===== src/rtl/servo_pulse_decoder.sv =====
// Hobby-servo PWM receiver: measures each high pulse on srv_i and returns an
// N-bit position, flags short/overrange pulses and tracks frame-stream lock.
module servo_pulse_decoder #(
    parameter int unsigned CLK_PER_NS       = 40,
    parameter int unsigned N                = 8,
    parameter int unsigned STEP_NS          = 3920,
    parameter int unsigned FRAME_TIMEOUT_MS = 25
) (
    input  logic         clk_i,
    input  logic         rst_i,
    input  logic         en_i,
    input  logic         srv_i,
    output logic [N-1:0] position_o,
    output logic         valid_o,
    output logic         err_o,
    output logic         locked_o
);

    localparam int unsigned MS_CYC    = 1000000 / CLK_PER_NS;
    localparam int unsigned STEP_DIV  = STEP_NS / CLK_PER_NS;
    localparam int unsigned STEP_CYC  = (STEP_DIV == 0) ? 1 : STEP_DIV;
    localparam int unsigned MS_W      = $clog2(MS_CYC + 1);
    localparam int unsigned PSC_W     = $clog2(STEP_CYC + 1);
    localparam int unsigned TMO_W     = $clog2(FRAME_TIMEOUT_MS + 1);
    // The last base cycle already counts as the first step cycle.
    localparam int unsigned PSC_INIT  = (STEP_CYC == 1) ? 0 : 1;
    localparam int unsigned STEP_INIT = (STEP_CYC == 1) ? 1 : 0;

    typedef enum logic [2:0] {S_ARM, S_LOW, S_BASE, S_STEP, S_HIGH} state_t;

    state_t             state, state_d;
    logic               s1, s2, s3;
    logic               rise, fall;
    logic [MS_W-1:0]    cyc_cnt, cyc_d;
    logic [PSC_W-1:0]   psc, psc_d;
    logic [N-1:0]       step_cnt, step_d;
    logic [MS_W-1:0]    ms_psc, ms_psc_d;
    logic [TMO_W-1:0]   ms_cnt, ms_cnt_d;
    logic [N-1:0]       pos_d;
    logic               valid_d, err_d, locked_d;
    logic               step_wrap;

    assign rise      = s2 & ~s3;
    assign fall      = ~s2 & s3;
    assign step_wrap = (psc == PSC_W'(STEP_CYC - 1));

    // Synchroniser resets high so a pulse in progress at release is never seen as a rise.
    always_ff @(posedge clk_i) begin
        if (rst_i) begin
            s1         <= 1'b1;
            s2         <= 1'b1;
            s3         <= 1'b1;
            state      <= S_ARM;
            cyc_cnt    <= '0;
            psc        <= '0;
            step_cnt   <= '0;
            ms_psc     <= '0;
            ms_cnt     <= '0;
            position_o <= '0;
            valid_o    <= 1'b0;
            err_o      <= 1'b0;
            locked_o   <= 1'b0;
        end else begin
            s1         <= srv_i;
            s2         <= s1;
            s3         <= s2;
            state      <= state_d;
            cyc_cnt    <= cyc_d;
            psc        <= psc_d;
            step_cnt   <= step_d;
            ms_psc     <= ms_psc_d;
            ms_cnt     <= ms_cnt_d;
            position_o <= pos_d;
            valid_o    <= valid_d;
            err_o      <= err_d;
            locked_o   <= locked_d;
        end
    end

    always_comb begin
        state_d  = state;
        cyc_d    = cyc_cnt;
        psc_d    = psc;
        step_d   = step_cnt;
        ms_psc_d = ms_psc;
        ms_cnt_d = ms_cnt;
        pos_d    = position_o;
        valid_d  = 1'b0;
        err_d    = 1'b0;
        locked_d = locked_o;

        // Frame timeout: ms prescaler plus saturating ms counter, restarted by every rise.
        if (state == S_ARM || rise) begin
            ms_psc_d = '0;
            ms_cnt_d = '0;
        end else if (ms_psc == MS_W'(MS_CYC - 1)) begin
            ms_psc_d = '0;
            if (ms_cnt != TMO_W'(FRAME_TIMEOUT_MS)) ms_cnt_d = ms_cnt + 1'b1;
            if (ms_cnt == TMO_W'(FRAME_TIMEOUT_MS - 1)) locked_d = 1'b0;
        end else begin
            ms_psc_d = ms_psc + 1'b1;
        end

        case (state)
            S_ARM: if (!s2) state_d = S_LOW;
            S_LOW: begin
                if (rise) begin
                    cyc_d   = '0;
                    state_d = S_BASE;
                end
            end
            S_BASE: begin
                cyc_d = cyc_cnt + 1'b1;
                if (fall) begin
                    // A fall on the final base cycle is exactly 1 ms: position 0.
                    if (cyc_cnt == MS_W'(MS_CYC - 1)) begin
                        pos_d    = '0;
                        valid_d  = 1'b1;
                        locked_d = 1'b1;
                    end else begin
                        err_d = 1'b1;
                    end
                    state_d = S_LOW;
                end else if (cyc_cnt == MS_W'(MS_CYC - 1)) begin
                    psc_d   = PSC_W'(PSC_INIT);
                    step_d  = N'(STEP_INIT);
                    state_d = S_STEP;
                end
            end
            S_STEP: begin
                if (step_wrap) begin
                    psc_d = '0;
                    if (step_cnt != '1) step_d = step_cnt + 1'b1;
                end else begin
                    psc_d = psc + 1'b1;
                end
                if (fall) begin
                    pos_d    = step_cnt;
                    valid_d  = 1'b1;
                    locked_d = 1'b1;
                    state_d  = S_LOW;
                end else if (step_cnt == '1 && step_wrap) begin
                    err_d   = 1'b1;
                    state_d = S_HIGH;
                end
            end
            S_HIGH: if (fall) state_d = S_LOW;
            default: state_d = S_ARM;
        endcase

        if (!en_i) begin
            state_d  = S_ARM;
            valid_d  = 1'b0;
            err_d    = 1'b0;
            locked_d = 1'b0;
            ms_psc_d = '0;
            ms_cnt_d = '0;
        end
    end

endmodule


===== config.mk =====
export PLATFORM = asap7
export DESIGN_NAME = servo_pulse_decoder
export DESIGN_NICKNAME = d
export VERILOG_FILES = /design/src/rtl/servo_pulse_decoder.sv
export SDC_FILE = /design/constraint.sdc
export NUM_CORES = 1
export LEC_CHECK = 0
export BUFFER_PORTS_ARGS = -buffer_cell BUFx2_ASAP7_75t_R
export CAP_MARGIN = 20
export CELL_PAD_IN_SITES_DETAIL_PLACEMENT = 1
export CELL_PAD_IN_SITES_GLOBAL_PLACEMENT = 1
export CORE_MARGIN = 1
export CORE_UTILIZATION = 40
export CORNER = TC
export DETAILED_ROUTE_END_ITERATION = 12
export HOLD_SLACK_MARGIN = 8.0
export PLACE_DENSITY_LB_ADDON = 0.1
export SKIP_CTS_REPAIR_TIMING = 1
export SYNTH_ARGS = -nofsm -noshare
export SYNTH_HDL_FRONTEND = slang
export SYNTH_SLANG_ARGS = --single-unit

===== constraint.sdc =====
# times in ps, capacitances in fF
create_clock -name clk_i -period 819 [get_ports clk_i]
set_clock_uncertainty 20 [all_clocks]
set_input_delay 163.8 -clock clk_i [delete_from_list [all_inputs] [get_ports clk_i]]
set_output_delay 163.8 -clock clk_i [all_outputs]
set_load 0.5 [all_outputs]

; ---- After elaboration in Yosys (flattened, before gate mapping)
; Index checks and enable logic that the tools add are counted.
[op_classes]
n_bitwise = 5
eq_ne = 22
addsub = 5
n_reduce_logical = 14
muxes = 38
[ops]
columns = op, n
row1 = $mux W8, 6
row2 = $pmux W8 S2, 2
row3 = $add A15 B1 Y15 const B, 2
row4 = $eq A15 B15 Y1 const B, 2
row5 = $pmux W15 S2, 1
row6 = $mux W3, 7
row7 = $mux W7, 3
row8 = $ne A2 B2 Y1 const B, 9
row9 = $mux W15, 1
row10 = $pmux W3 S5, 1
row11 = $pmux W7 S2, 1
row12 = $mux W1, 13
row13 = $reduce_and A5 Y1, 2
row14 = $add A8 B1 Y8 const B, 1
row15 = $eq A8 B8 Y1 const B, 1
row16 = $ne A8 B8 Y1 const B, 1
row17 = $add A7 B1 Y7 const B, 1
row18 = $eq A7 B7 Y1 const B, 1
row19 = $eq A3 B2 Y1 const B, 2
row20 = $ne A3 B3 Y1 const B, 2
row21 = $pmux W1 S2, 3
row22 = $add A5 B1 Y5 const B, 1
row23 = $eq A5 B5 Y1 const B, 1
row24 = $ne A5 B5 Y1 const B, 1
row25 = 14 further kinds, 19
[totals]
input_bits = 4
word_cells = 97
ff_bits = 67

; ---- Longest topological paths before layout
; Gate-level depths: netlist of run 1.
[logic_depth]
depth_word = 7
depth_mapped = 8
depth_no_buf = 6

; ---- Worst setup path after synthesis of run 1
; OpenSTA, ideal clock, no wires.
[synth_timing]
kind = input port to flip-flop
start = in rst_i
end = reg ms_psc[10]
slack_ps = 424.2
cell_stages = 6
n_path_buf = 2
arrival_time_ps = 354.5
path_cell_list = BUFx2 > INVx1 > AND2x2 > AND3x1 > BUFx2 > AND3x1
[synth_between]
elab_chain_cells = 1
[synth_lines]
columns = item, line_no
row1 = "start, declared", 10  ; input logic rst_i,
row2 = $reduce_or A4 Y1 (no line), --
row3 = "end signal, assigned", 71  ; ms_psc <= ms_psc_d;
row4 = "end, declared", 37  ; logic [MS_W-1:0] ms_psc, ms_psc_d;
; No other way between the ends.
; A chain may end at the register's enable or synchronous reset.

; ---- Worst setup path in the final report of run 1
[layout_timing]
start = in rst_i
end = reg ms_psc[13]
; The elaborated chain is that of the path after synthesis.

==> impl_results.md, run 1 <==
- PwrDens: 3270 mW/mm^2
- Syn Area/Cell: 0.124 sq um
- CTS tree: built
- Post-synth top cells: DFFHQNx1 (67), INVx1 (54), AND3x1 (34)
- Via count: 3394
- Worst-Skew Late Latency: between 60 and 70 ps
- Cell depth of the worst flop-to-flop path: 6
- Clock Sinks: 67
- Slowest stage delay, CP: 113 ps
- Slew @ Worst Pin: 181 ps
- WS Path Type: input pin to flip-flop
- RSZ-0062 raised after global routing: no
- Area of the die: 172 sq um
- GRT Overall Usage: 0.0679
- First-pass GRT wire length: 1.48 mm
- Drt first pass iters: 4
- Residual DRC: 0
- Final estimated routing congestion in global placement: roughly 0.52
- Worst Setup SP: rst_i
- Final count of hold timing violations: 0
- Wire per inst: 1.85 um
- Post-route cell area: ~53 sq um
- Reg-to-reg slack, setup: 417 ps
- Crit path DAT: 517 ps
- Worst Hold Class: flip-flop to flip-flop
- Finished Layout Cells: between 400 and 500
- Root buf cell: BUFx4
- Synthesized net count: 402
- Number of max-cap violations: 0
- Initial Utilization: 0.412
- Crit start category: input pin
- Dpl cells: 472
- Die H: 13.1 um
- Clock tree buffer depth: 2
- Seq cells post-synth: between 60 and 70
- Critical path depth in cells: 6
- Distinct cell type count after synthesis: 30
- Sequential share of the synthesized area: 0.397
- Min Hold Slack: 26.8 ps
- Reg-to-reg endpoint: locked_o
- Final setup viols: 0
- Tmin final: 488 ps
- Final Cycle Share: 0.596
- Core Region: about 120 sq um
- Num CTS Buffers: 9
- Synth area leaders: DFFHQNx1 (40%), AND3x1 (6.0%), OR3x1 (5.3%), INVx1 (4.8%), NAND2x1 (4.4%)
- Cell taking the most area after synthesis: DFFHQNx1
- Fmax: 2.05 GHz
- H-tree Lvls: 3
- Layout area overhead: 7.10%
- Slew headroom: 0.433
- Worst EP required: 847 ps
- Master of the slowest instance on the critical path: INVx1
- HPWL after DPL: between 600 and 700 um
- Std cell rows: 40
- Final wirelength: 903 um
- Setup TNS Final: 0 ps
- Initial DRC count: 52
- FILL cells: approximately 760
- Clock slew at reported path FFs: about 21 ps
- CP Max Fanout: 25
- Cell Area, Synth: 49.3 sq um
- Port buffer count: 14
- Io pins: 15
- ANT nets after route: 0
- DP Area: 51.0 sq um
- Ys async rst share: 0
- P_leak: 47.6 nW
- Synth warn: 1
- Outcome: finished clean
- DR vias/cell: 6.97
- Share of layout cells above drive strength 1: 0.214
- Crit. End Element: flip-flop
- X dimension of the die: 13.1 um
- CP endpoint: ms_psc[13]
- Peak supply drop: 2.09 mV
- Worst r2r src: cyc_cnt[0]
- Pins Over Slew Limit: 0
- Worst Path Buf+Inv: 2
- Delay-heaviest family, CP: buffers and inverters
- # nets final: approximately 400
- # diodes: 0
- Ys flop type: DFFHQNx1
- Number of global-route vias before repair: 3284
- Grt total ovfl: 0
- CP cell instances: BUFx2, INVx1, AND2x2, AND3x1, OAI21x1, AOI21x1
- Top-area cell type share of the netlist area: 0.397
- Most common cell in the netlist: DFFHQNx1
- Mapped Cells: between 300 and 400
- Largest net degree at the start of global routing: 26
[final cells by class]
type | count | area (sq um) | area share
Tap cell | 80 | 2.33 | 0.0442
Inverter | 54 | 2.36 | 0.0448
Clock buffer | 15 | 1.75 | 0.0332
Timing Repair Buffer | 14 | 1.02 | 0.0193
Sequential cell | 67 | 19.5 | 0.370
Multi-Input combinational cell | 257 | 25.8 | 0.488
[sequential cells by signal (all words and copies together) (netlist names), 3 cells and up]
name,cells
cyc_cnt,15
ms_psc,15
position_o,8
step_cnt,8
psc,7
ms_cnt,5
state,3
[worst register-to-register path, stage delays in order (launching register included)]
cell	delay [ps]
DFFHQNx1	75
OR3x1	50
OR5x1	51
OR5x1	60
AOI211x1	80
AO21x1	35
AND2x2	20
[cell usage in the layout (no fill, tap or decap), types with 2 or more instances in the layout]
cell type / netlist / routed
DFFHQNx1: 67 / 67
OR4x1: 16 / 16
OR2x2: 15 / 15
BUFx10: 0 / 2
INVx1: 54 / 54
AOI211x1: 3 / 3
OR3x1: 30 / 30
XNOR2x2: 3 / 3
OA21x2: 6 / 6
NOR2x1: 20 / 20
NAND2x1: 25 / 25
AOI21x1: 11 / 11
AND4x1: 3 / 3
AO221x1: 3 / 3
OAI22x1: 10 / 10
BUFx2: 18 / 15
BUFx4f: 0 / 3
AND2x2: 23 / 23
OR5x1: 10 / 10
OA211x2: 6 / 6
OAI21x1: 7 / 7
AND3x1: 34 / 34
AO32x1: 7 / 7
AO21x1: 18 / 18
BUFx4: 0 / 9
[metrics by stage]
stage                     utilization  setup WS [ps]  power [mW]
final                           0.441            331       0.173
after CTS                       0.441            326       0.174
after global placement          0.427            263       0.106
after floorplan                     -            424       0.105
after detailed placement        0.427            255       0.106
after global routing            0.441            310       0.178
[report_power, final]
group | leakage [nW] | total [mW] | switching, mW | internal [mW]
combinational | 30.8 | 0.00431 | 0.00295 | 0.00134
clock | 2.17 | 0.0712 | 0.0335 | 0.0377
sequential | 14.6 | 0.0972 | 0.000495 | 0.0967
[how the worst min path moves through the flow]
| stage | startpoint | to | slack, ps | depth (start not counted) |
|---|---|---|---|---|
| finish | s1 | s2 | 27 | 1 |
| global route | s1 | s2 | 28 | 1 |
| CTS | s1 | s2 | 27 | 1 |
| detailed placement | s1 | s2 | 27 | 1 |
| global placement | s1 | s2 | 28 | 1 |
| floorplan | s1 | s2 | 26 | 1 |
[cells by family after synthesis]
group / count (synthesis) / synth area share
AOI/OAI and AO/OA: 75 / 0.180
xor gates and xnor gates: 4 / 0.0130
buffers and inverters: 74 / 0.0805
DFF: 67 / 0.397
and+or+nand+nor: 178 / 0.330
[metal layers]
layer,GRT usage,up-vias,wire [um]
M2,0.159,1898,401
M3,0.129,88,437
M4,0.0277,21,45
M6,0,0,0
M5,0.0166,0,18
M1,-,1387,-
M7,0,-,0
No activity file was read; power rests on OpenSTA's default activity.
==> inputs of run 2 (changes only) <==
clock period = 460 ps   (was 819 ps; I/O delays follow)
==> run 2 against run 1 <==
Clock-buffer cell count grew 1. Combinational power grew 90%. Cell area grew 0.47%. Sequential power grew 78%. Largest cell class unchanged.
==> impl_results.md, run 2 (synthesized netlist as in run 1, its figures left out) <==
- Slowest stage delay, CP: 75 ps
- Crit start category: flip-flop
- Slew headroom: 0.606
- First-pass GRT wire length: 1.50 mm
- Clock tree buffer depth: 2
- H-tree Lvls: 3
- Via count: 3377
- Clock Sinks: 67
- Worst Path Buf+Inv: 0
- Reg-to-reg endpoint: step_cnt[5]
- Residual DRC: 0
- Biggest regs: cyc_cnt (15), ms_psc (15)
- Area of the die: 172 sq um
- PwrDens: 5760 mW/mm^2
- Final estimated routing congestion in global placement: 0.538
- Worst Setup SP: cyc_cnt[0]
- Std cell rows: 40
- Num CTS Buffers: 9
- Crit path DAT: 418 ps
- Cell depth of the worst flop-to-flop path: 6
- WS Path Type: flip-flop to flip-flop
- CP cell instances: OR3x1, OR5x1, OR5x1, AO21x2, OR2x2, AO221x1
- Outcome: finished clean
- Die H: 13.1 um
- CTS tree: built
- Io pins: 15
- HPWL after DPL: 637 um
- GRT Overall Usage: 0.0692
- Crit. End Element: flip-flop
- P_leak: 47.9 nW
- Largest net degree at the start of global routing: 25
- Most frequent cells in the layout: DFFHQNx1 (67), INVx1 (54), AND3x1 (34)
- Pins Over Slew Limit: 0
- Worst-Skew Late Latency: about 63 ps
- Delay-heaviest family, CP: simple AND/OR/NAND/NOR gates
- Commonest non-fill, non-tap cell in the layout: DFFHQNx1
- Root buf cell: BUFx4
- Wire per inst: 1.82 um
- Initial Utilization: 0.412
- Master of the slowest instance on the critical path: DFFHQNx1
- Final count of hold timing violations: 0
- RSZ-0062 raised after global routing: no
- X dimension of the die: 13.1 um
- # nets final: 410
- Number of max-cap violations: 0
- Setup TNS Final: 0 ps
- Clock slew at reported path FFs: 21 ps
- Worst Hold Class: flip-flop to flip-flop
- Grt total ovfl: 0
- Number of global-route vias before repair: roughly 3300
- Slew @ Worst Pin: 126 ps
- Tmin final: about 380 ps
- Core Region: 120 sq um
- Final Util: 0.443
- Final wirelength: 893 um
- Tot Pwr: 0.305 mW
- # diodes: 0
- Drt first pass iters: 4
- Share of layout cells above drive strength 1: 0.221
- CP Max Fanout: 13
- Final Cycle Share: 0.827
- Fmax: 2.63 GHz
- CP endpoint: step_cnt[5]
- DR vias/cell: 6.88
- Initial DRC count: 92
- ANT nets after route: 0
- Port buffer count: 14
- Worst r2r src: cyc_cnt[0]
- Worst EP required: about 500 ps
- Most Frequent Cell on Critical Path: OR5x1
- Layout area overhead: 7.61%
- Peak supply drop: 3.04 mV
- Reg-to-reg slack, setup: 80 ps
- Critical path depth in cells: 6
- Final setup viols: 0
==> run 2: stage by stage <==
step | hold WS (ps) | cells | worst slack, ps | cell area (sq um)
6_report | 26.7 | 491 | 79.7 | 53.0
3_5_place_dp | 26.6 | 475 | 86.4 | 51.3
5_1_grt | 22.8 | 491 | 70.3 | 53.0
4_1_cts | 26.6 | 491 | 82.8 | 53.0
2_1_floorplan | 25.7 | 398 | 103 | 49.3
3_3_place_gp | 26.8 | 475 | 89.6 | 51.3
==> run 2: where the power goes <==
part	internal [mW]	leakage [nW]	switching, mW
Combinational	0.00269	31.2	0.00546
Sequential	0.172	14.6	0.000888
Clock	0.0641	2.06	0.0601
Total	0.239	47.9	0.0664
==> run 2: worst min path at each step <==
stage | from | endpoint | depth (start not counted)
after floorplan | s1 | s2 | 1
after global placement | s1 | s2 | 1
after detailed placement | s1 | s2 | 1
after CTS | srv_i | s1 | 2
after global routing | srv_i | s1 | 2
final | s1 | s2 | 1
==> run 2: layout make-up <==
| type | instances | area (sq um) |
|---|---|---|
| fillers | 783 | 66.5 |
| multi-input cells | 257 | 25.8 |
| flip-flops and latches | 67 | 19.5 |
| inverters | 54 | 2.36 |
| well taps | 80 | 2.33 |
| clock buffers | 16 | 1.74 |
| repair buffers | 17 | 1.28 |
==> run 2: routing by layer <==
metal / up-vias / routed length [um] / part of all wire / GRT usage
M7: - / 0 / 0 / 0
M3: 97 / 413 / 0.46 / 0.124
M4: 28 / 37 / 0.041 / 0.0163
M1: 1394 / - / - / -
M5: 0 / 30 / 0.034 / 0.0318
M6: 0 / 0 / 0 / 0
M2: 1858 / 411 / 0.46 / 0.170
==> inputs of run 3 (changes only) <==
ABC_AREA = 1   (was unset)
clock period = 400 ps   (was 460 ps; I/O delays follow)
==> run 3 against run 2 <==
Non-clock buffer count up 2. Synthesized cell count up 22%. Global-route usage down 0.32 points. Utilization up 0.098 points. Routed wire length up 13%. Register-to-register slack worse by 31 ps. Critical path type unchanged. Area after synthesis up 20%. Final cell count up 21%. Critical path depth up 2. Clock power up 37%.
==> impl_results.md, run 3 <==
- Outcome: finished clean
- Worst EP required: 435 ps
- Flop pwr share: 0.520
- Grt total ovfl: 0
- Synth area leaders: DFFHQNx1 (33%), NAND2x1 (9.3%), AOI21x1 (8.7%), NOR2x1 (7.7%), NAND3x1 (5.4%)
- Number of global-route vias before repair: 3744
- GRT M4 Usage: 0.0157
- # diodes: 0
- Final estimated routing congestion in global placement: 0.531
- X dimension of the die: 14.2 um
- Worst Hold Class: input pin to flip-flop
- Seq cells post-synth: 67
- # nets final: 505
- Ys flop type: DFFHQNx1
- First-pass GRT wire length: 1.69 mm
- Master of the slowest instance on the critical path: DFFHQNx1
- CP Max Fanout: 9
- Synthesized net count: approximately 490
- Most Frequent Cell on Critical Path: AOI21x1
- Gate power share: 0.036
- Die H: 14.2 um
- Distinct cell type count after synthesis: 31
- Post-route cell area: 63.9 sq um
- Internal power: just under 0.3 mW
- Setup TNS Final: 0 ps
- Final wirelength: between 1 and 1.5 mm
- Initial DRC count: 86
- Std cell rows: 44
- Min Hold Slack: 18.0 ps
- P_leak: 56.2 nW
- Crit start category: flip-flop
- Cell taking the most area after synthesis: DFFHQNx1
- M4 wire len: approximately 48 um
- CP cell instances: NOR2x2, NAND2x1, NOR2x1, AND2x2, AOI21x1, INVx3, OAI21x1, AOI21x1
- Peak supply drop: 1.57 mV
- DP Area: 61.8 sq um
- Slew headroom: 0.498
- Port buffer count: 14
- Final Cycle Share: 0.879
- HPWL after DPL: roughly 770 um
- Crit path DAT: between 300 and 400 ps
- ANT nets after route: 0
- Worst Path Buf+Inv: 1
- Most frequent cells in the layout: INVx1 (69), DFFHQNx1 (67), NAND2x1 (63)
- CTS tree: built
- Clock slew at reported path FFs: 23 ps
- Residual DRC: 0
- Cell Area, Synth: 59.3 sq um
- Crit. End Element: flip-flop
- Clock Sinks: 67
- Synth warn: 1
- Biggest regs: cyc_cnt (15), ms_psc (15)
- Slowest stage delay, CP: 74 ps
- H-tree Lvls: 3
- Post-synth top cells: INVx1 (69), DFFHQNx1 (67), NAND2x1 (63)
- FILL cells: 931
- Worst-Skew Late Latency: 63 ps
- Wire per inst: 1.71 um
- M2 Usage GRT: 0.161
- WS Path Type: flip-flop to flip-flop
- RSZ-0062 raised after global routing: no
- Initial Utilization: 0.412
- Delay-heaviest family, CP: simple AND/OR/NAND/NOR gates
- Top Usage Layer GRT: M2
- Top-area cell type share of the netlist area: 0.330
- P_sw: 0.0834 mW
- Final setup viols: 0
- Slew @ Worst Pin: 161 ps
- M2 wire length: 475 um
- Layout area overhead: 7.78%
- Fmax: about 2.8 GHz
- Number of max-cap violations: 0
- Pins Over Slew Limit: 0
- Clock Power Share: 0.444
- Num CTS Buffers: 9
- Ys async rst share: 0
- Largest net degree at the start of global routing: 26
- Net Sw Frac: 0.219
- Area of the die: 201 sq um
- Final count of hold timing violations: 0
- Root buf cell: BUFx4
- Commonest non-fill, non-tap cell in the layout: INVx1
- PwrDens: 5980 mW/mm^2
- Clock tree buffer depth: 2
- Core Region: 144 sq um
- Sequential share of the synthesized area: 0.330
- Tot Pwr: 0.382 mW
- Syn Area/Cell: approximately 0.12 sq um
- Io pins: 15
- Drt first pass iters: 2
- Mapped Cells: 487
- Final Util: 0.444
- DR vias/cell: 6.48
- Via count: 3845
- Tmin final: 352 ps
- GRT Overall Usage: 0.0661
- M3 Usage GRT: 0.123
- M3 WL post-DR: around 470 um
- Most common cell in the netlist: INVx1
- Share of layout cells above drive strength 1: 0.188
run 3: cell count changes in the layout (fill, tap and decap cells not counted), sizes merged, moves of 12 or more:
cell	change
AOI21	+33
INV	+19
NAND2	+39
NAND3	+20
NOR2	+33
OAI21	+12
OR2	-13
OR3	-14
run 3: cell families (layout without fill, tap and decap cells):
group / after synthesis / count (layout) / synth area share
AO/OA/AOI/OAI: 101 / 101 / 0.191
XOR/XNOR: 9 / 9 / 0.0244
AND/OR/NAND/NOR: 222 / 222 / 0.375
buffers and inverters: 88 / 106 / 0.0805
flip-flops: 67 / 67 / 0.330
run 3: metrics by stage:
step / instances / setup slack, ps
floorplan: 487 / 85.8
global placement: 578 / 15.8
detailed placement: 578 / 9.87
CTS: 593 / 47.8
global route: 593 / 31.7
finish: 593 / 48.5
run 3: cell type report:
class	instances	area (sq um)	share of cell area
Timing Repair Buffer	19	1.46	0.0228
Multi-Input combinational cell	332	34.9	0.547
Sequential cell	67	19.5	0.306
Tap cell	88	2.57	0.0402
Inverter	72	3.25	0.0509
Clock buffer	14	2.00	0.0313
Clock inverter	1	0.102	0.00160
run 3: per-layer routing:
metal  share of wire  vias to the layer above
M1                 -                     1607
M2              0.47                     2138
M3              0.46                       84
M4             0.047                       16
M5             0.022                        0
M6                 0                        0
M7                 0                        -
run 3: worst paths after layout:
kind / cells past startpoint / slack [ps] / start / endpoint
setup / recovery: 8 / 48 / step_cnt[1] / step_cnt[0]
setup reg to reg: 8 / 48 / step_cnt[1] / step_cnt[0]
hold / removal: 2 / 18 / srv_i / s1
hold reg to reg: 1 / 26 / s1 / s2
run 3: power groups by stage:
| stage | sequential, mW | combinational, mW | clock [mW] |
|---|---|---|---|
| after global routing | 0.198 | 0.0145 | 0.180 |
| after global placement | 0.207 | 0.0138 | 0 |
| after CTS | 0.199 | 0.0138 | 0.174 |
| after detailed placement | 0.207 | 0.0138 | 0 |
| after floorplan | 0.207 | 0.0128 | 0 |
| final | 0.199 | 0.0137 | 0.170 |
